$ cat config.mk
export PLATFORM = asap7
export DESIGN_NAME = beats_player_flat
export DESIGN_NICKNAME = d
export VERILOG_FILES = /design/src/rtl/beats_pkg.sv /design/src/rtl/beats_player_if.sv /design/src/rtl/beats_tick_div.sv /design/src/rtl/beats_player.sv /design/src/flat_wrapper.sv
export SDC_FILE = /design/constraint.sdc
export NUM_CORES = 1
export LEC_CHECK = 0
export ABC_CLOCK_PERIOD_IN_PS = 380
export BUFFER_PORTS_ARGS = -buffer_cell BUFx4_ASAP7_75t_R
export CAP_MARGIN = 15
export CORE_MARGIN = 1.5
export CORE_UTILIZATION = 53
export CORNER = WC
export CTS_CLUSTER_DIAMETER = 10
export DETAILED_ROUTE_END_ITERATION = 16
export GPL_ROUTABILITY_DRIVEN = 1
export PLACE_DENSITY = 0.85
export SLEW_MARGIN = 5
export SYNTH_ARGS = -nofsm -noshare
export SYNTH_HDL_FRONTEND = slang
export SYNTH_SLANG_ARGS = --single-unit
$ cat constraint.sdc
# times in ps, capacitances in fF
create_clock -name clk -period 380 [get_ports clk]
set_input_delay 76 -clock clk [delete_from_list [all_inputs] [get_ports clk]]
set_output_delay 76 -clock clk [all_outputs]
set_load 1 [all_outputs]
$ cat src/rtl/beats_pkg.sv
// Shared types and constants for the drum bar player: bar layout, FSM states,
// one-hot beat markers.
package beats_pkg;

    localparam int BAR_W  = 8;
    localparam int HAND_W = 4;
    localparam int STEPS  = 4;

    typedef struct packed {
        logic [HAND_W-1:0] left;
        logic [HAND_W-1:0] right;
    } bar_t;

    typedef enum logic {
        IDLE = 1'b0,
        PLAY = 1'b1
    } state_t;

    localparam logic [3:0] BEAT_ONE   = 4'b1000;
    localparam logic [3:0] BEAT_TWO   = 4'b0100;
    localparam logic [3:0] BEAT_THREE = 4'b0010;
    localparam logic [3:0] BEAT_FOUR  = 4'b0001;

    // Step index to one-hot marker; also serves as the per-hand bit select.
    function automatic logic [3:0] beat_of(input logic [1:0] step);
        logic [3:0] b;
        case (step)
            2'd0:    b = BEAT_ONE;
            2'd1:    b = BEAT_TWO;
            2'd2:    b = BEAT_THREE;
            default: b = BEAT_FOUR;
        endcase
        return b;
    endfunction

endpackage

$ cat src/rtl/beats_player_if.sv
// Bar queue handshake between the pattern generator (master) and the player (slave).
interface beats_player_if;
    import beats_pkg::*;

    logic [BAR_W-1:0] bar_in;
    logic             bar_valid;
    logic             bar_ready;

    modport master (output bar_in, output bar_valid, input  bar_ready);
    modport slave  (input  bar_in, input  bar_valid, output bar_ready);

endinterface

$ cat src/rtl/beats_tick_div.sv
// Tempo counter: counts 0..TICK_DIV-1 while enabled, held at zero by clr.
module beats_tick_div #(
    parameter int TICK_DIV = 4
) (
    input  logic clk,
    input  logic rst,
    input  logic en,
    input  logic clr,
    output logic tick0,
    output logic tick_last
);

    localparam logic [15:0] LAST = 16'(TICK_DIV - 1);

    logic [15:0] cnt;

    always_ff @(posedge clk) begin
        if (rst || clr) begin
            cnt <= '0;
        end else if (en) begin
            cnt <= (cnt == LAST) ? '0 : cnt + 16'd1;
        end
    end

    assign tick0     = en && (cnt == '0);
    assign tick_last = en && (cnt == LAST);

endmodule

$ cat src/rtl/beats_player.sv
// Drum bar player: one active + one queued bar, step strobes at TICK_DIV tempo.
// Build option BEATS_LOOP_EN: replay the active bar on underrun instead of stopping.
//
// state | meaning
// IDLE  | no playback; waits for start with a queued bar
// PLAY  | stepping through the active bar, one step per TICK_DIV cycles
module beats_player #(
    parameter int TICK_DIV = 4,
    parameter int STEPS    = 4
) (
    input  logic                 clk,
    input  logic                 rst,
    beats_player_if.slave        bar,
    input  logic                 start,
    input  logic                 stop,
    output logic                 left_hit,
    output logic                 right_hit,
    output logic [3:0]           beat,
    output logic                 playing,
    output logic                 underrun
);
    import beats_pkg::*;

    state_t     state;
    bar_t       active;
    bar_t       shadow;
    logic       shadow_full;
    logic [1:0] step;
    logic       tick0;
    logic       tick_last;

    assign bar.bar_ready = !shadow_full;
    assign playing       = (state == PLAY);

    beats_tick_div #(.TICK_DIV(TICK_DIV)) u_tick (
        .clk      (clk),
        .rst      (rst),
        .en       (state == PLAY),
        .clr      (stop || state != PLAY),
        .tick0    (tick0),
        .tick_last(tick_last)
    );

    always_ff @(posedge clk) begin
        if (rst) begin
            state       <= IDLE;
            active      <= '0;
            shadow      <= '0;
            shadow_full <= 1'b0;
            step        <= '0;
            left_hit    <= 1'b0;
            right_hit   <= 1'b0;
            beat        <= '0;
            underrun    <= 1'b0;
        end else begin
            left_hit  <= 1'b0;
            right_hit <= 1'b0;
            beat      <= '0;
            underrun  <= 1'b0;

            // Ready is low while full, so this never collides with a shadow move.
            if (bar.bar_valid && !shadow_full) begin
                shadow      <= bar_t'(bar.bar_in);
                shadow_full <= 1'b1;
            end

            if (stop) begin
                state  <= IDLE;
                active <= '0;
                step   <= '0;
            end else begin
                case (state)
                    IDLE: begin
                        if (start && shadow_full) begin
                            active      <= shadow;
                            shadow_full <= 1'b0;
                            step        <= '0;
                            state       <= PLAY;
                        end
                    end
                    PLAY: begin
                        if (tick0) begin
                            left_hit  <= |(active.left  & beat_of(step));
                            right_hit <= |(active.right & beat_of(step));
                            beat      <= beat_of(step);
                        end
                        if (tick_last) begin
                            if (step == 2'(STEPS - 1)) begin
                                step <= '0;
                                if (shadow_full) begin
                                    active      <= shadow;
                                    shadow_full <= 1'b0;
                                end else begin
                                    underrun <= 1'b1;
`ifndef BEATS_LOOP_EN
                                    state  <= IDLE;
                                    active <= '0;
`endif
                                end
                            end else begin
                                step <= step + 2'd1;
                            end
                        end
                    end
                    default: state <= IDLE;
                endcase
            end
        end
    end

    assert property (@(posedge clk) disable iff (rst) $onehot0(beat));
    assert property (@(posedge clk) disable iff (rst) (32'(step) < STEPS) && (STEPS == beats_pkg::STEPS));

endmodule

$ cat src/flat_wrapper.sv
// flat-port wrapper written by rule: the top's interface ports become plain ports
module beats_player_flat import beats_pkg::*;
#(
    parameter int TICK_DIV = 4,
    parameter int STEPS    = 4
)
  (clk, rst, start, stop, left_hit, right_hit, beat, playing, underrun, bar_bar_in, bar_bar_valid, bar_bar_ready);
  beats_player_if bar_i ();
  input  logic clk;
  input  logic rst;
  input  logic start;
  input  logic stop;
  output logic left_hit;
  output logic right_hit;
  output logic [3:0] beat;
  output logic playing;
  output logic underrun;
  input wire logic [$bits(bar_i.bar_in)-1:0] bar_bar_in;
  input wire logic [$bits(bar_i.bar_valid)-1:0] bar_bar_valid;
  output wire logic [$bits(bar_i.bar_ready)-1:0] bar_bar_ready;
  assign bar_i.bar_in = bar_bar_in;
  assign bar_i.bar_valid = bar_bar_valid;
  assign bar_bar_ready = bar_i.bar_ready;
  beats_player #(.TICK_DIV(TICK_DIV), .STEPS(STEPS)) u_core (.clk(clk), .rst(rst), .bar(bar_i), .start(start), .stop(stop), .left_hit(left_hit), .right_hit(right_hit), .beat(beat), .playing(playing), .underrun(underrun));
endmodule
$ cat asap7_excerpts/config.mk
# Excerpt of asap7/config.mk
# The design's config.mk overrides what is set with ?=.
export DONT_USE_CELLS          = *x1p*_ASAP7* *xp*_ASAP7*
export DONT_USE_CELLS          += SDF* ICG*
export IO_PLACER_H             ?= M4
export IO_PLACER_V             ?= M5
export MIN_ROUTING_LAYER       ?= M2
export MIN_CLK_ROUTING_LAYER   ?= M4
export MAX_ROUTING_LAYER       ?= M7
$ cat asap7_excerpts/tech.lef
# Excerpt of asap7/lef/asap7_tech_1x_201209.lef
LAYER M1
  TYPE ROUTING ;
  DIRECTION VERTICAL ;
  PITCH 0.036 ;
  WIDTH 0.018 ;
END M1
LAYER M2
  TYPE ROUTING ;
  DIRECTION HORIZONTAL ;
  WIDTH 0.018 ;
  PITCH 0.045 0.036 ;
END M2
LAYER M3
  TYPE ROUTING ;
  DIRECTION VERTICAL ;
  PITCH 0.036 ;
  WIDTH 0.018 ;
END M3
LAYER M4
  TYPE ROUTING ;
  DIRECTION HORIZONTAL ;
  PITCH 0.048 ;
  WIDTH 0.024 ;
END M4
LAYER M5
  TYPE ROUTING ;
  DIRECTION VERTICAL ;
  PITCH 0.048 ;
  WIDTH 0.024 ;
END M5
LAYER M6
  TYPE ROUTING ;
  DIRECTION HORIZONTAL ;
  PITCH 0.064 ;
  WIDTH 0.032 ;
END M6
LAYER M7
  TYPE ROUTING ;
  DIRECTION VERTICAL ;
  PITCH 0.064 ;
  WIDTH 0.032 ;
  TYPE ROUTING ;
  DIRECTION VERTICAL ;
END M7
# Excerpt of asap7/lef/asap7sc7p5t_28_R_1x_220121a.lef
SITE asap7sc7p5t
  CLASS CORE ;
  SIZE 0.054 BY 0.270 ;
END asap7sc7p5t
$ cat asap7_excerpts/setRC.tcl
# Excerpt of asap7/setRC.tcl
# Resistance in kohm and capacitance in fF, per um of wire. Final timing uses extracted values instead.
set_layer_rc -layer M2 -resistance 4.62311E-02 -capacitance 1.84542E-01
set_layer_rc -layer M3 -resistance 3.63251E-02 -capacitance 1.53955E-01
set_layer_rc -layer M4 -resistance 2.03083E-02 -capacitance 1.89434E-01
set_layer_rc -layer M5 -resistance 1.93005E-02 -capacitance 1.71593E-01
set_layer_rc -layer M6 -resistance 1.18619E-02 -capacitance 1.76146E-01
set_layer_rc -layer M7 -resistance 1.25311E-02 -capacitance 1.47030E-01
set_wire_rc -signal -resistance 3.23151E-02 -capacitance 1.73323E-01
set_wire_rc -clock -resistance 5.13971E-02 -capacitance 1.44549E-01
$ cat asap7_excerpts/cells.lib
/* An excerpt, not the whole library; the values are those that the flow read. It holds, for a
   selection of cell families, the type with the most total area after synthesis of the first run.
   It also covers part of the worst setup path after synthesis of the first run. Some of that path's
   arcs have their delay table, with only the index points near the path's slews and loads. The
   other tables are samples, cut to their first index points. Units and nominal conditions, the same
   in each file, are given once. Everything else is left out. */
/* asap7/lib/NLDM/asap7sc7p5t_AO_RVT_SS_nldm_211120.lib.gz */
library (asap7sc7p5t_AO_RVT_SS_nldm_211120) {
  delay_model : table_lookup;
  capacitive_load_unit (1,ff);
  leakage_power_unit : "1pW";
  time_unit : "1ps";
  voltage_unit : "1V";
  nom_temperature : 100;
  nom_voltage : 0.63;
  operating_conditions (PVT_0P63V_100C) {
    process : 1;
    temperature : 100;
    voltage : 0.63;
  }
  lu_table_template (delay_template_7x7_x1) {
    variable_1 : input_net_transition;
    variable_2 : total_output_net_capacitance;
  }
  cell (AOI211x1_ASAP7_75t_R) {
    area : 0.17496;
    leakage_power () {
      value : 1473.67;
    }
    pin (Y) {
      direction : output;
      function : "(!A1 * !B * !C) + (!A2 * !B * !C)";
    }
    pin (A1) {
      direction : input;
      capacitance : 0.760731;
    }
    pin (A2) {
      direction : input;
      capacitance : 0.842862;
    }
    pin (B) {
      direction : input;
      capacitance : 0.820116;
    }
    pin (C) {
      direction : input;
      capacitance : 0.904409;
    }
  }
  cell (AOI21x1_ASAP7_75t_R) {
    area : 0.11664;
    pin (Y) {
      direction : output;
      function : "(!A1 * !B) + (!A2 * !B)";
      timing () {
        related_pin : "A1";
        timing_sense : negative_unate;
        timing_type : combinational;
        cell_rise (delay_template_7x7_x1) {
          index_1 ("20, 40");
          index_2 ("0.36, 0.72");
          values ( \
            "15.4834, 18.0804", \
            "18.338, 21.5428" \
          );
        }
      }
    }
    pin (A1) {
      direction : input;
      capacitance : 1.02945;
    }
    pin (A2) {
      direction : input;
      capacitance : 0.885352;
    }
    pin (B) {
      direction : input;
      capacitance : 1.06635;
    }
  }
}
/* asap7/lib/NLDM/asap7sc7p5t_INVBUF_RVT_SS_nldm_220122.lib.gz */
library (asap7sc7p5t_INVBUF_RVT_SS_nldm_211120) {
  lu_table_template (delay_template_7x7_x1) {
    variable_1 : input_net_transition;
    variable_2 : total_output_net_capacitance;
  }
  cell (BUFx6f_ASAP7_75t_R) {
    area : 0.1458;
    pin (Y) {
      direction : output;
      function : "A";
      timing () {
        related_pin : "A";
        timing_sense : positive_unate;
        timing_type : combinational;
        cell_fall (delay_template_7x7_x1) {
          index_1 ("20, 40");
          index_2 ("2.88, 5.76");
          values ( \
            "28.8082, 32.1925", \
            "35.6888, 39.0962" \
          );
        }
      }
    }
    pin (A) {
      direction : input;
      capacitance : 1.11924;
    }
  }
}
/* asap7/lib/NLDM/asap7sc7p5t_OA_RVT_SS_nldm_211120.lib.gz */
library (asap7sc7p5t_OA_RVT_SS_nldm_211120) {
  cell (OA211x2_ASAP7_75t_R) {
    area : 0.11664;
    leakage_power () {
      value : 2244.72;
    }
    pin (Y) {
      direction : output;
      function : "(A1 * B * C) + (A2 * B * C)";
    }
    pin (A1) {
      direction : input;
      capacitance : 0.452518;
    }
    pin (A2) {
      direction : input;
      capacitance : 0.481403;
    }
    pin (B) {
      direction : input;
      capacitance : 0.364942;
    }
    pin (C) {
      direction : input;
      capacitance : 0.375156;
    }
  }
}
/* asap7/lib/NLDM/asap7sc7p5t_SEQ_RVT_SS_nldm_220123.lib */
library (asap7sc7p5t_SEQ_RVT_SS_nldm_220123) {
  lu_table_template (delay_template_7x7) {
    variable_1 : input_net_transition;
    variable_2 : total_output_net_capacitance;
  }
  power_lut_template (passive_power_template_7x1) {
    variable_1 : input_transition_time;
  }
  cell (DFFHQNx1_ASAP7_75t_R) {
    area : 0.2916;
    leakage_power () {
      value : 3148.24;
    }
    pin (QN) {
      direction : output;
      function : "IQN";
      timing () {
        related_pin : "CLK";
        timing_sense : non_unate;
        timing_type : rising_edge;
        cell_fall (delay_template_7x7) {
          index_1 ("5, 10, 20");
          index_2 ("2.88, 5.76");
          values ( \
            "90.3294, 109.369", \
            "92.1511, 111.196", \
            "95.7604, 114.813" \
          );
        }
      }
    }
    pin (CLK) {
      direction : input;
      capacitance : 0.446638;
      internal_power () {
        when : "(!D * !QN)";
        fall_power (passive_power_template_7x1) {
          index_1 ("5, 10");
          values ( \
            "0.451302, 0.449199" \
          );
        }
      }
    }
    pin (D) {
      direction : input;
      capacitance : 0.524726;
    }
    ff (IQN,IQNN) {
      clocked_on : "CLK";
      next_state : "!D";
    }
  }
}
/* asap7/lib/NLDM/asap7sc7p5t_SIMPLE_RVT_SS_nldm_211120.lib.gz */
library (asap7sc7p5t_SIMPLE_RVT_SS_nldm_211120) {
  lu_table_template (delay_template_7x7_x1) {
    variable_1 : input_net_transition;
    variable_2 : total_output_net_capacitance;
  }
  cell (OR3x2_ASAP7_75t_R) {
    area : 0.10206;
    pin (Y) {
      direction : output;
      function : "(A) + (B) + (C)";
      timing () {
        related_pin : "A";
        timing_sense : positive_unate;
        timing_type : combinational;
        cell_fall (delay_template_7x7_x1) {
          index_1 ("5, 10, 20");
          index_2 ("2.88, 5.76, 11.52");
          values ( \
            "57.5381, 67.6837, 84.4046", \
            "58.3748, 68.5143, 85.2434", \
            "60.5037, 70.6478, 87.3701" \
          );
        }
      }
    }
    pin (A) {
      direction : input;
      capacitance : 0.54974;
    }
    pin (B) {
      direction : input;
      capacitance : 0.50876;
    }
    pin (C) {
      direction : input;
      capacitance : 0.538296;
    }
  }
}
# ---- Word-level counts from Yosys, hierarchy flattened
# Index checks and enable logic that the tools add are counted.
dict set report totals {
  regBits 43
  out_inout_bits 9
  wordCells 71
}
dict set report classes {
  n_addsub 2
  n_eq_ne 7
  mux 28
  bitwise_logic 6
  n_reduce_logical 16
}
# op count
set op_table {}
lappend op_table {{2-to-1 mux 8 bit} 4}
lappend op_table {{adder 16 x 1 -> 16 bit, second input constant} 1}
lappend op_table {{equality test 16 x 2 -> 1 bit, second input constant} 1}
lappend op_table {{zero test 16 bit} 1}
lappend op_table {{2-to-1 mux 16 bit} 1}
lappend op_table {{2-to-1 mux 4 bit} 4}
lappend op_table {{one-hot mux 8 bit (2 select lines)} 1}
lappend op_table {{one-hot mux 4 bit (3 select lines)} 1}
lappend op_table {{OR reduction 4 bit} 3}
lappend op_table {{2-to-1 mux 1 bit} 11}
lappend op_table {{bitwise AND 4 bit} 2}
lappend op_table {{2-to-1 mux 2 bit} 3}
lappend op_table {{!= test 2 bit, second input constant} 3}
lappend op_table {{OR reduction 5 bit} 1}
lappend op_table {{equality test 2 bit, second input constant} 2}
lappend op_table {{logical AND 1 bit} 4}
lappend op_table {{inverter 1 bit} 4}
lappend op_table {{one-hot mux 1 bit (2 select lines)} 2}
lappend op_table {{one-hot mux 2 bit (2 select lines)} 1}
lappend op_table {{AND reduction 3 bit} 1}
lappend op_table {{adder 2 x 1 -> 2 bit, second input constant} 1}
lappend op_table {{equality test 2 x 1 -> 1 bit, second input constant} 1}
lappend op_table {{zero test 2 bit} 1}
lappend op_table {{logical OR 1 bit} 2}
lappend op_table {{other kinds (3)} 3}

# ---- Logic depth before layout (Yosys ltp)
# Gate-level depths: netlist of the first run.
dict set report logic_depth {
  ltp_word 8
  depth_mapped 6
}

# ---- Modules after synthesis
# Synthesis of the first run repeated with hierarchy kept, for this count alone.
dict set report unflattened {
  cells_unflattened 227
  hier_area_um2 30.254
}
# module n_inst cells_each area_each_um2
set by_module_without_submodules {}
lappend by_module_without_submodules {beats_player 1 138 18.035}
lappend by_module_without_submodules {beats_tick_div 1 89 12.218}

# ---- Least setup slack after synthesis of the first run
# OpenSTA, ideal clock, no wires.
dict set report synth_path {
  path_kind {register to register}
  startpoint {register u_core.u_tick.cnt[1]}
  endpoint {register u_core.u_tick.cnt[12]}
  t_arrival_ps 358.8
  t_required_ps 350.1
  path_slack_ps -8.7
  path_stages_with_launch 6
  n_path_buf 1
  path_cell_list {DFFHQNx1 OR5x1 BUFx6f OR3x2 OR4x1 AOI21x1}
}
dict set report synth_via {
  elab_chain_cells 2
}
# item line
set synth_rtl {}
lappend synth_rtl {{start: declaration} beats_tick_div.sv:15} ;# logic [15:0] cnt;
lappend synth_rtl {{start signal: assignment} beats_tick_div.sv:21} ;# cnt <= (cnt == LAST) ? '0 : cnt + 16'd1;
lappend synth_rtl {{adder 16 x 1 -> 16 bit / equality test 16 x 2 -> 1 bit (equally long branches)} beats_tick_div.sv:21}
lappend synth_rtl {{2-to-1 mux 16 bit *} beats_tick_div.sv:21}
# Every way passes the cells marked *; elsewhere a longest branch is shown, timed or not.
# A chain may end at the register's enable or synchronous reset.

# ---- Worst setup path in the final report of the first run
dict set report layout_path {
  startpoint {register u_core.u_tick.cnt[3]}
  endpoint {register u_core.u_tick.cnt[15]}
}
# Same word-level chain as after synthesis.

# ---- The excerpt's cells in the synthesized netlist of the first run
# cell count total_area_um2
set synth_cells_by_type {}
lappend synth_cells_by_type {DFFHQNx1 43 12.539}
lappend synth_cells_by_type {AOI211x1 11 1.925}
lappend synth_cells_by_type {OA211x2 13 1.516}
lappend synth_cells_by_type {AOI21x1 3 0.350}
lappend synth_cells_by_type {BUFx6f 1 0.146}
lappend synth_cells_by_type {OR3x2 1 0.102}
lappend synth_cells_by_type {{other types (23)} 153 13.384}
lappend synth_cells_by_type {total 225 29.962}

# ---- Cell delays on the worst setup path before layout of the first run
# OpenSTA, ideal clock, no wires.
dict set report synth_launch {
  path_kind {register to register}
  launch_clock_arrival_ps 0.0
}
# cell pins edges input_transition_ps fanout load_cap_fF arc_delay_ps out_arrival_ps
set synth_path_arcs {}
lappend synth_path_arcs {DFFHQNx1 {CLK -> QN} {rise -> fall} 0.0 6 4.37 98.4 98.4}
lappend synth_path_arcs {OR5x1 {B -> Y} {fall -> fall} 68.8 1 1.12 79.4 177.7}
lappend synth_path_arcs {BUFx6f {A -> Y} {fall -> fall} 31.2 8 5.54 35.8 213.5}
lappend synth_path_arcs {OR3x2 {A -> Y} {fall -> fall} 17.0 6 3.71 62.8 276.3}
lappend synth_path_arcs {OR4x1 {D -> Y} {fall -> fall} 34.9 1 1.03 64.8 341.1}
lappend synth_path_arcs {AOI21x1 {A1 -> Y} {fall -> rise} 26.5 1 0.52 17.7 358.8}
dict set report synth_capture {
  t_arrival_ps 358.8
  t_required_ps 350.1
  path_slack_ps -8.7
}

==> key figures, run 1 <==
Power and ir drop
  • Switching power as a share of total power: 25.04%
  • Sequential share of power: 62.0%
  • Power per Cell Area: 5007 nW/um2
  • Cell internal power dissipation: 0.0001315 W
  • Leakage dissipation: 462.9 nW
  • Clock power frac: 29.8%
  • Pwr Total: 0.0001761 W
  • Net switching power of the design: 0.00004409 W
  • Max VDD drop: 1.548 mV
  • Combinational group share of total power: 8.2%

Min path
  • Number of instances on the worst hold path: 2
  • Startpoint of the worst hold path: rst
  • Worst min-delay path category: in -> reg
  • Endpoint, Worst Hold: u_core.shadow_full

Detailed routing
  • Iteration-0 DRC count of the detailed router: 37
  • DRC Markers: 0
  • Final Routed Wirelength: 461 um
  • Number of optimization iterations in the first detailed-route pass: 4
  • Wire length per cell after detailed routing: 1.445 um
  • WL M2: 204 um
  • Routed vias: 1988
  • M3 routed wirelength: 209 um
  • Post-route antenna net violation count: 0
  • M4 routed WL: 32 um
  • Mean number of vias per cell: 6.232

Critical path
  • Worst-path cell chain: OR5x1 -> BUFx3 -> NOR3x1 -> AND5x1 -> AO21x1
  • Required time at the endpoint of the critical path: 440 ps
  • Launching element type of the critical path: flop
  • Crit path capture type: flop
  • Number of cells on the worst reg-to-reg path: 5
  • Critical path type: reg -> reg
  • Worst reg-to-reg setup slack: 8 ps
  • CP max-delay cell: DFFHQNx1_ASAP7_75t_R
  • Delay contributed by the slowest stage of the critical path: 99 ps
  • Capture point of the worst reg-to-reg path: u_core.u_tick.cnt[15]
  • Data arrival time of the critical path: 432 ps
  • Largest fanout of any net on the critical path: 4
  • Source of the worst register-to-register timing path: u_core.u_tick.cnt[3]

Synthesis
  • Area share of the largest cell type after synthesis: 41.85%
  • Post-Syn Nets: 238
  • Adder and majority cell fraction of the synthesized area: 0%
  • Sequential share of the synthesized area: 41.85%
  • Cell Area, Synth: 29.96 um2
  • Post-synth top area cell: DFFHQNx1_ASAP7_75t_R
  • Number of flip-flops and latches in the synthesized netlist: 43
  • Share of the synthesized area in compound gates (AO/OA/AOI/OAI): 20.73%
  • Dominant cells by area after synthesis: DFFHQNx1_ASAP7_75t_R, AOI211x1_ASAP7_75t_R, OA211x2_ASAP7_75t_R, NAND2x1_ASAP7_75t_R, NOR2x1_ASAP7_75t_R
  • Number of distinct library cell variants in the gate-level netlist after synthesis: 29
  • Main combinational cell family by area after synthesis: simple AND/OR/NAND/NOR gates
  • YS warnings: 1
  • Syn Area/Cell: 0.1332 um2
  • Xor and xnor fraction of the mapped netlist area: 3.212%
  • Area share of and/or/nand/nor cells after synthesis: 26.08%
  • Number of instances in the synthesized netlist: 225

Final layout
  • Leading cell type in the layout, fill and taps excluded: DFFHQNx1_ASAP7_75t_R
  • Net count, final: 277
  • Commonest cells after routing, fill and taps aside: DFFHQNx1_ASAP7_75t_R, BUFx2_ASAP7_75t_R, BUFx4_ASAP7_75t_R, INVx1_ASAP7_75t_R
  • Number of diodes: 0
  • Fraction of layout instances using a drive strength above 1: 38.49%
  • Area overhead of the layout relative to synthesis: 17.37%

Clock network
  • Sink count of the clock tree: 43
  • TritonCTS clock tree: built
  • Longest Clk Path Bufs: 2
  • Maximum level of the CTS H-tree: 2
  • CTS root buffer: BUFx2_ASAP7_75t_R
  • Clock buffers created by TritonCTS: 5
  • Insertion delay to the later sink of the worst-skew pair: 84 ps
  • Register clock-pin slew on the reported worst setup and hold paths: 65 ps

GRT
  • Pin count of the biggest net entering global routing: 17
  • Vias in the first global route: 1861
  • GRT Util Overall: 5.279%
  • Global-route wire length before repair: 780 um
  • Sum of overflow across all layers after global routing: 0

STA
  • Fmax: 2688 MHz
  • Setup Total Neg Slack: 0 ps
  • Least-Margin Pin Slew: 133.1 ps
  • Setup repair after global routing missed its margin: no
  • Fin crit share: 97.90%
  • Setup skew after layout: 10.69 ps
  • Setup-failing EPs final: 0
  • Slew headroom: 58.42%
  • Number of hold violations in the final report: 0
  • Time the final worst path needs with I/O delays and setup: 372.0 ps
  • Final-report max-slew violation count: 0

Placement
  • Port Buf Inserts: 21
  • Gpl congestion: 0.4891
  • Detailed placement HPWL: 352.2 um

Floorplan
  • Core Box Area: 54.72 um2
  • Horiz. Die Dim: 10.52 um
  • I/O pins: 22
  • Number of rows in the core area: 27
  • Starting density of the core: 54.76%
  • Die span in y: 10.52 um
  • Total Die Area: 110.6 um2

Job
  • Max Cap Viol: 0

Run status
  • Outcome: finished, final reports clean
-- cells by family after synthesis --
logic type | count (synthesis)
buffers and inverters | 40
AO/OA/AOI/OAI | 51
XOR/XNOR | 6
AND/OR/NAND/NOR | 85
flip-flops | 43
-- layer usage --
| layer | part of all wire [%] | global-route usage, % | vias up |
|---|---|---|---|
| M6 | 0 | 0 | 0 |
| M3 | 45 | 9.657 | 78 |
| M4 | 6.9 | 1.972 | 13 |
| M7 | 0 | 0 | - |
| M1 | - | - | 841 |
| M2 | 44 | 12.32 | 1056 |
| M5 | 3.0 | 1.850 | 0 |
-- power by group through the flow --
stage | Sequential, W | Combinational (W) | Clock (W)
6_report | 0.000109 | 0.0000145 | 0.0000524
5_1_grt | 0.000109 | 0.0000152 | 0.0000558
4_1_cts | 0.000109 | 0.0000136 | 0.0000525
3_5_place_dp | 0.000114 | 0.0000136 | 0
3_3_place_gp | 0.000114 | 0.0000133 | 0
2_1_floorplan | 0.000114 | 0.0000110 | 0
-- worst max-delay path: cells and delay by family (launching register included) --
kind | cells | cell delay [ps]
and+or+nand+nor | 3 | 184
DFF | 1 | 99
buffers and inverters | 1 | 40
AOI/OAI and AO/OA | 1 | 25
-- registers in the layout, summed over array words and instances (netlist names) --
signal and count:
u_core.u_tick.cnt 16, u_core.active 8, u_core.shadow 8, u_core.beat 4
u_core.step 2, u_core.left_hit 1, u_core.playing 1, u_core.right_hit 1
u_core.shadow_full 1, u_core.underrun 1
-- worst max path at each step --
stage / from / to / slack, ps
2_1_floorplan: u_core.u_tick.cnt[1] / u_core.u_tick.cnt[12] / -8
6_report: u_core.u_tick.cnt[3] / u_core.u_tick.cnt[15] / 8
3_5_place_dp: u_core.u_tick.cnt[4] / u_core.u_tick.cnt[15] / 14
5_1_grt: u_core.u_tick.cnt[3] / u_core.u_tick.cnt[15] / 2
3_3_place_gp: u_core.u_tick.cnt[4] / u_core.u_tick.cnt[15] / 18
4_1_cts: u_core.playing / playing / 5
-- stage by stage --
step | instance area [um2] | worst slack [ps] | hold slack (ps) | instances | utilization (%)
after floorplan | 29.96 | -8.311 | 79.66 | 225 | -
after global placement | 33.93 | 18.14 | 81.67 | 304 | 62.00
after detailed placement | 33.93 | 14.06 | 82.97 | 304 | 62.00
after CTS | 34.69 | 5.273 | 26.54 | 313 | 63.39
after global routing | 35.17 | 1.747 | 23.34 | 319 | 64.27
final | 35.17 | 7.991 | 28.21 | 319 | 64.27
-- timing repair --
item,in CTS,in global routing
resized for setup,1,2
setup buffers,1,6
pin swaps,0,1
cloned,0,0
hold buffers,0,0
endpoints found under the setup margin,2,4
-- Yosys cell counts --
cell                  number
DFFHQNx1_ASAP7_75t_R      43
INVx1_ASAP7_75t_R         20
NAND2x1_ASAP7_75t_R       16
NOR2x1_ASAP7_75t_R        16
OR3x1_ASAP7_75t_R         16
BUFx2_ASAP7_75t_R         15
AO21x1_ASAP7_75t_R        13
OA211x2_ASAP7_75t_R       13
AND2x2_ASAP7_75t_R        11
AND3x1_ASAP7_75t_R        11
AOI211x1_ASAP7_75t_R      11
OA21x2_ASAP7_75t_R         6
AND4x1_ASAP7_75t_R         4
OAI21x1_ASAP7_75t_R        4
XOR2x2_ASAP7_75t_R         4
AOI21x1_ASAP7_75t_R        3
BUFx3_ASAP7_75t_R          3
OR4x1_ASAP7_75t_R          3
NOR3x1_ASAP7_75t_R         2
XNOR2x2_ASAP7_75t_R        2
AND4x2_ASAP7_75t_R         1
AND5x1_ASAP7_75t_R         1
AOI221x1_ASAP7_75t_R       1
BUFx6f_ASAP7_75t_R         1
INVx2_ASAP7_75t_R          1
OR2x2_ASAP7_75t_R          1
OR2x4_ASAP7_75t_R          1
OR3x2_ASAP7_75t_R          1
OR5x1_ASAP7_75t_R          1
-- layout make-up --
type / instances / area [um2]
fill: 277 / 19.55
multi-input combinational: 142 / 15.00
sequential: 43 / 12.55
timing repair buffer: 51 / 4.432
tap: 54 / 1.575
inverter: 21 / 0.9331
clock buffer: 6 / 0.4811
clock inverter: 2 / 0.1895
No activity file was read; power rests on OpenSTA's default activity.
==> run 2, diff against run 1 <==
SYNTH_HIERARCHICAL = 1   (was not set)
SYNTH_MINIMUM_KEEP_SIZE = 0   (was not set)
==> key figures, run 2 <==
Run status
  • Outcome: finished, violations left (was finished, final reports clean)
  • Violated checks: setup timing

Min path
  • Worst min-delay path category: in -> reg (unchanged)
  • Number of instances on the worst hold path: 3 (was 2)

Synthesis
  • Main combinational cell family by area after synthesis: simple AND/OR/NAND/NOR gates (unchanged)
  • Number of distinct library cell variants in the gate-level netlist after synthesis: 31 (was 29)
  • Post-Syn Nets: 240 (was 238)
  • Most frequent cell after synthesis: DFFHQNx1_ASAP7_75t_R (unchanged)
  • Area share of the largest cell type after synthesis: 41.45% (was 41.85%)
  • Top flip-flop cell by instance count after synthesis: DFFHQNx1_ASAP7_75t_R (unchanged)
  • Number of flip-flops and latches in the synthesized netlist: 43 (unchanged)
  • Async SR Flop Fraction: 0% (unchanged)
  • Post-synth top area cell: DFFHQNx1_ASAP7_75t_R (unchanged)
  • Adder and majority cell fraction of the synthesized area: 0% (unchanged)
  • Share of the synthesized area in compound gates (AO/OA/AOI/OAI): 17.01% (was 20.73%)
  • Area share of and/or/nand/nor cells after synthesis: 29.16% (was 26.08%)
  • Syn Area/Cell: 0.1333 um2 (was 0.1332 um2)
  • Dominant cells by area after synthesis: DFFHQNx1_ASAP7_75t_R, OAI21x1_ASAP7_75t_R, OA211x2_ASAP7_75t_R, OR4x1_ASAP7_75t_R, NAND2x1_ASAP7_75t_R (was DFFHQNx1_ASAP7_75t_R, AOI211x1_ASAP7_75t_R, OA211x2_ASAP7_75t_R, NAND2x1_ASAP7_75t_R, NOR2x1_ASAP7_75t_R)
  • YS warnings: 34 (was 1)
  • Xor and xnor fraction of the mapped netlist area: 3.181% (was 3.212%)
  • Sequential share of the synthesized area: 41.45% (was 41.85%)
  • Number of instances in the synthesized netlist: 227 (was 225)
  • Cell Area, Synth: 30.25 um2 (was 29.96 um2)
  • Top post-synthesis cells by count: DFFHQNx1_ASAP7_75t_R, INVx1_ASAP7_75t_R, OAI21x1_ASAP7_75t_R, NAND2x1_ASAP7_75t_R, OR4x1_ASAP7_75t_R (was DFFHQNx1_ASAP7_75t_R, INVx1_ASAP7_75t_R, NAND2x1_ASAP7_75t_R, NOR2x1_ASAP7_75t_R, OR3x1_ASAP7_75t_R)

Critical path
  • Number of cells on the worst reg-to-reg path: 6 (was 5)
  • Worst path top cell family by delay: simple AND/OR/NAND/NOR gates (unchanged)
  • Worst-path cell chain: AND4x1 -> AND5x1 -> AND4x2 -> AND4x1 -> AND4x2 -> AND3x1 (was OR5x1 -> BUFx3 -> NOR3x1 -> AND5x1 -> AO21x1)
  • Number of cells on the critical path: 6 (was 5)
  • Crit path capture type: flop (unchanged)
  • Required time at the endpoint of the critical path: 439 ps (was 440 ps)
  • Delay contributed by the slowest stage of the critical path: 92 ps (was 99 ps)
  • Launching element type of the critical path: flop (unchanged)
  • CP max-delay cell: DFFHQNx1_ASAP7_75t_R (unchanged)
  • Critical path type: reg -> reg (unchanged)
  • Worst reg-to-reg setup slack: -50 ps (was 8 ps)
  • Worst Path Buf+Inv: 0 (was 1)
  • Data arrival time of the critical path: 489 ps (was 432 ps)
  • Largest fanout of any net on the critical path: 6 (was 4)

Clock network
  • Register clock-pin slew on the reported worst setup and hold paths: 58 ps (was 65 ps)
  • CTS root buffer: BUFx2_ASAP7_75t_R (unchanged)
  • Maximum level of the CTS H-tree: 2 (unchanged)
  • Sink count of the clock tree: 43 (unchanged)
  • TritonCTS clock tree: built (unchanged)
  • Longest Clk Path Bufs: 2 (unchanged)
  • Clock buffers created by TritonCTS: 5 (unchanged)
  • Cts hold-fix bufs: 0 (unchanged)
  • Insertion delay to the later sink of the worst-skew pair: 81 ps (was 84 ps)

Detailed routing
  • WL M2: 213 um (was 204 um)
  • Final Routed Wirelength: 523 um (was 461 um)
  • Wire length per cell after detailed routing: 1.566 um (was 1.445 um)
  • M4 routed WL: 42 um (was 32 um)
  • DRC Markers: 0 (unchanged)
  • Post-route antenna net violation count: 0 (unchanged)
  • Number of optimization iterations in the first detailed-route pass: 4 (unchanged)
  • Mean number of vias per cell: 6.476 (was 6.232)
  • Iteration-0 DRC count of the detailed router: 29 (was 37)
  • Routed vias: 2163 (was 1988)
  • M3 routed wirelength: 253 um (was 209 um)

GRT
  • GRT Util Overall: 6.060% (was 5.279%)
  • Pin count of the biggest net entering global routing: 17 (unchanged)
  • Global-route wire length before repair: 889 um (was 780 um)
  • Vias in the first global route: 1976 (was 1861)
  • Sum of overflow across all layers after global routing: 0 (unchanged)

Final layout
  • Number of diodes: 0 (unchanged)
  • Number of flip-flops under the largest register name: 16 (unchanged)
  • Area overhead of the layout relative to synthesis: 22.22% (was 17.37%)
  • Leading cell type in the layout, fill and taps excluded: DFFHQNx1_ASAP7_75t_R (unchanged)
  • Largest regs: u_core/u_tick/cnt: 16 flops, u_core/active: 8 flops, u_core/shadow: 8 flops (was u_core.u_tick.cnt: 16 flops, u_core.active: 8 flops, u_core.shadow: 8 flops)
  • Final Instance Count excl. Fillers: 334 (was 319)
  • Net count, final: 293 (was 277)
  • Fraction of layout instances using a drive strength above 1: 46.79% (was 38.49%)
  • Commonest cells after routing, fill and taps aside: DFFHQNx1_ASAP7_75t_R, BUFx2_ASAP7_75t_R, BUFx4_ASAP7_75t_R, INVx1_ASAP7_75t_R, OAI21x1_ASAP7_75t_R (was DFFHQNx1_ASAP7_75t_R, BUFx2_ASAP7_75t_R, BUFx4_ASAP7_75t_R, INVx1_ASAP7_75t_R)
  • Register bank with the most flops: u_core/u_tick/cnt (was u_core.u_tick.cnt)
  • Number of fill cells in the layout: 270 (was 277)

STA
  • Slew headroom: 66.43% (was 58.42%)
  • Setup Total Neg Slack: -780.2 ps (was 0 ps)
  • Setup-failing EPs final: 19 (was 0)
  • Least-Margin Pin Slew: 107.4 ps (was 133.1 ps)
  • Time the final worst path needs with I/O delays and setup: 429.9 ps (was 372.0 ps)
  • Fmax: 2326 MHz (was 2688 MHz)
  • Fin crit share: 113.1% (was 97.90%)
  • Min Hold Slack: 37.62 ps (was 28.21 ps)
  • Setup repair after global routing missed its margin: yes (was no)
  • Least setup slack across all paths after layout: -49.91 ps (was 7.991 ps)
  • Number of hold violations in the final report: 0 (unchanged)
  • Final-report max-slew violation count: 0 (unchanged)
  • Setup skew after layout: 8.343 ps (was 10.69 ps)

Floorplan
  • Number of rows in the core area: 27 (unchanged)
  • Horiz. Die Dim: 10.56 um (was 10.52 um)
  • Core Box Area: 54.72 um2 (unchanged)
  • Die span in y: 10.56 um (was 10.52 um)
  • I/O pins: 22 (unchanged)
  • Starting density of the core: 55.29% (was 54.76%)
  • Total Die Area: 111.4 um2 (was 110.6 um2)

Placement
  • Port Buf Inserts: 21 (unchanged)
  • Inst Count DP: 314 (was 304)
  • DP Worst Slack: -60.55 ps (was 14.06 ps)
  • Detailed placement HPWL: 380.4 um (was 352.2 um)
  • Gpl congestion: 0.4928 (was 0.4891)

Power and ir drop
  • Max VDD drop: 1.298 mV (was 1.548 mV)
  • Pwr Total: 0.0001707 W (was 0.0001761 W)
  • Leakage dissipation: 541.4 nW (was 462.9 nW)
  • Power per Cell Area: 4617 nW/um2 (was 5007 nW/um2)

Job
  • Max Cap Viol: 0 (unchanged)
-- run 2: metal layers --
| layer | share of wire [%] | track usage [%] | up-vias |
|---|---|---|---|
| M6 | 0 | 0 | 0 |
| M2 | 41 | 13.70 | 1153 |
| M3 | 48 | 11.61 | 103 |
| M1 | - | - | 892 |
| M7 | 0 | 0 | - |
| M5 | 2.5 | 1.764 | 0 |
| M4 | 8.0 | 2.358 | 15 |
-- run 2: worst paths after layout --
check                             from               end
hold reg to reg       u_core/active[4]  u_core/active[4]
setup reg to reg  u_core/u_tick/cnt[6]    u_core/beat[3]
setup / recovery  u_core/u_tick/cnt[6]    u_core/beat[3]
hold / removal                   start    u_core/playing
-- run 2: final cells by class --
class | instances | area [um2] | share of cell area [%]
sequential | 43 | 12.55 | 33.95
tap | 54 | 1.575 | 4.259
multi-input combinational | 143 | 15.35 | 41.52
clock buffer | 6 | 0.4374 | 1.183
inverter | 23 | 1.152 | 3.115
clock inverter | 1 | 0.07290 | 0.1972
timing repair buffer | 64 | 5.832 | 15.77
-- run 2: power breakdown --
group	internal [W]	total, W	switching [W]
registers	0.000107	0.000109	0.00000168
logic	0.00000860	0.0000167	0.00000766
clock network	0.0000135	0.0000449	0.0000315
total	0.000129	0.000171	0.0000408
-- run 2: timing repair --
item,CTS,global route
setup endpoints to repair,24,25
hold endpoints to repair,0,0
setup buffers,5,10
gates cloned,0,0
gates resized for setup,12,2
pin swaps,14,9
-- run 2: cells by family after synthesis --
family / Yosys count
AOI/OAI and AO/OA: 46
DFF: 43
buffers and inverters: 41
and+or+nand+nor: 91
xor gates and xnor gates: 6
-- run 2: worst min-delay path: cells and delay by family --
kind | cells | cell delay [ps]
AOI/OAI and AO/OA | 2 | 33
buffers and inverters | 1 | 38
-- run 2: per-stage QoR --
| step | area (um2) | utilization (%) |
|---|---|---|
| after global placement | 34.83 | 63.66 |
| after CTS | 36.22 | 66.19 |
| final | 36.97 | 67.57 |
| after detailed placement | 34.83 | 63.66 |
| after floorplan | 30.63 | - |
| after global routing | 36.97 | 67.57 |
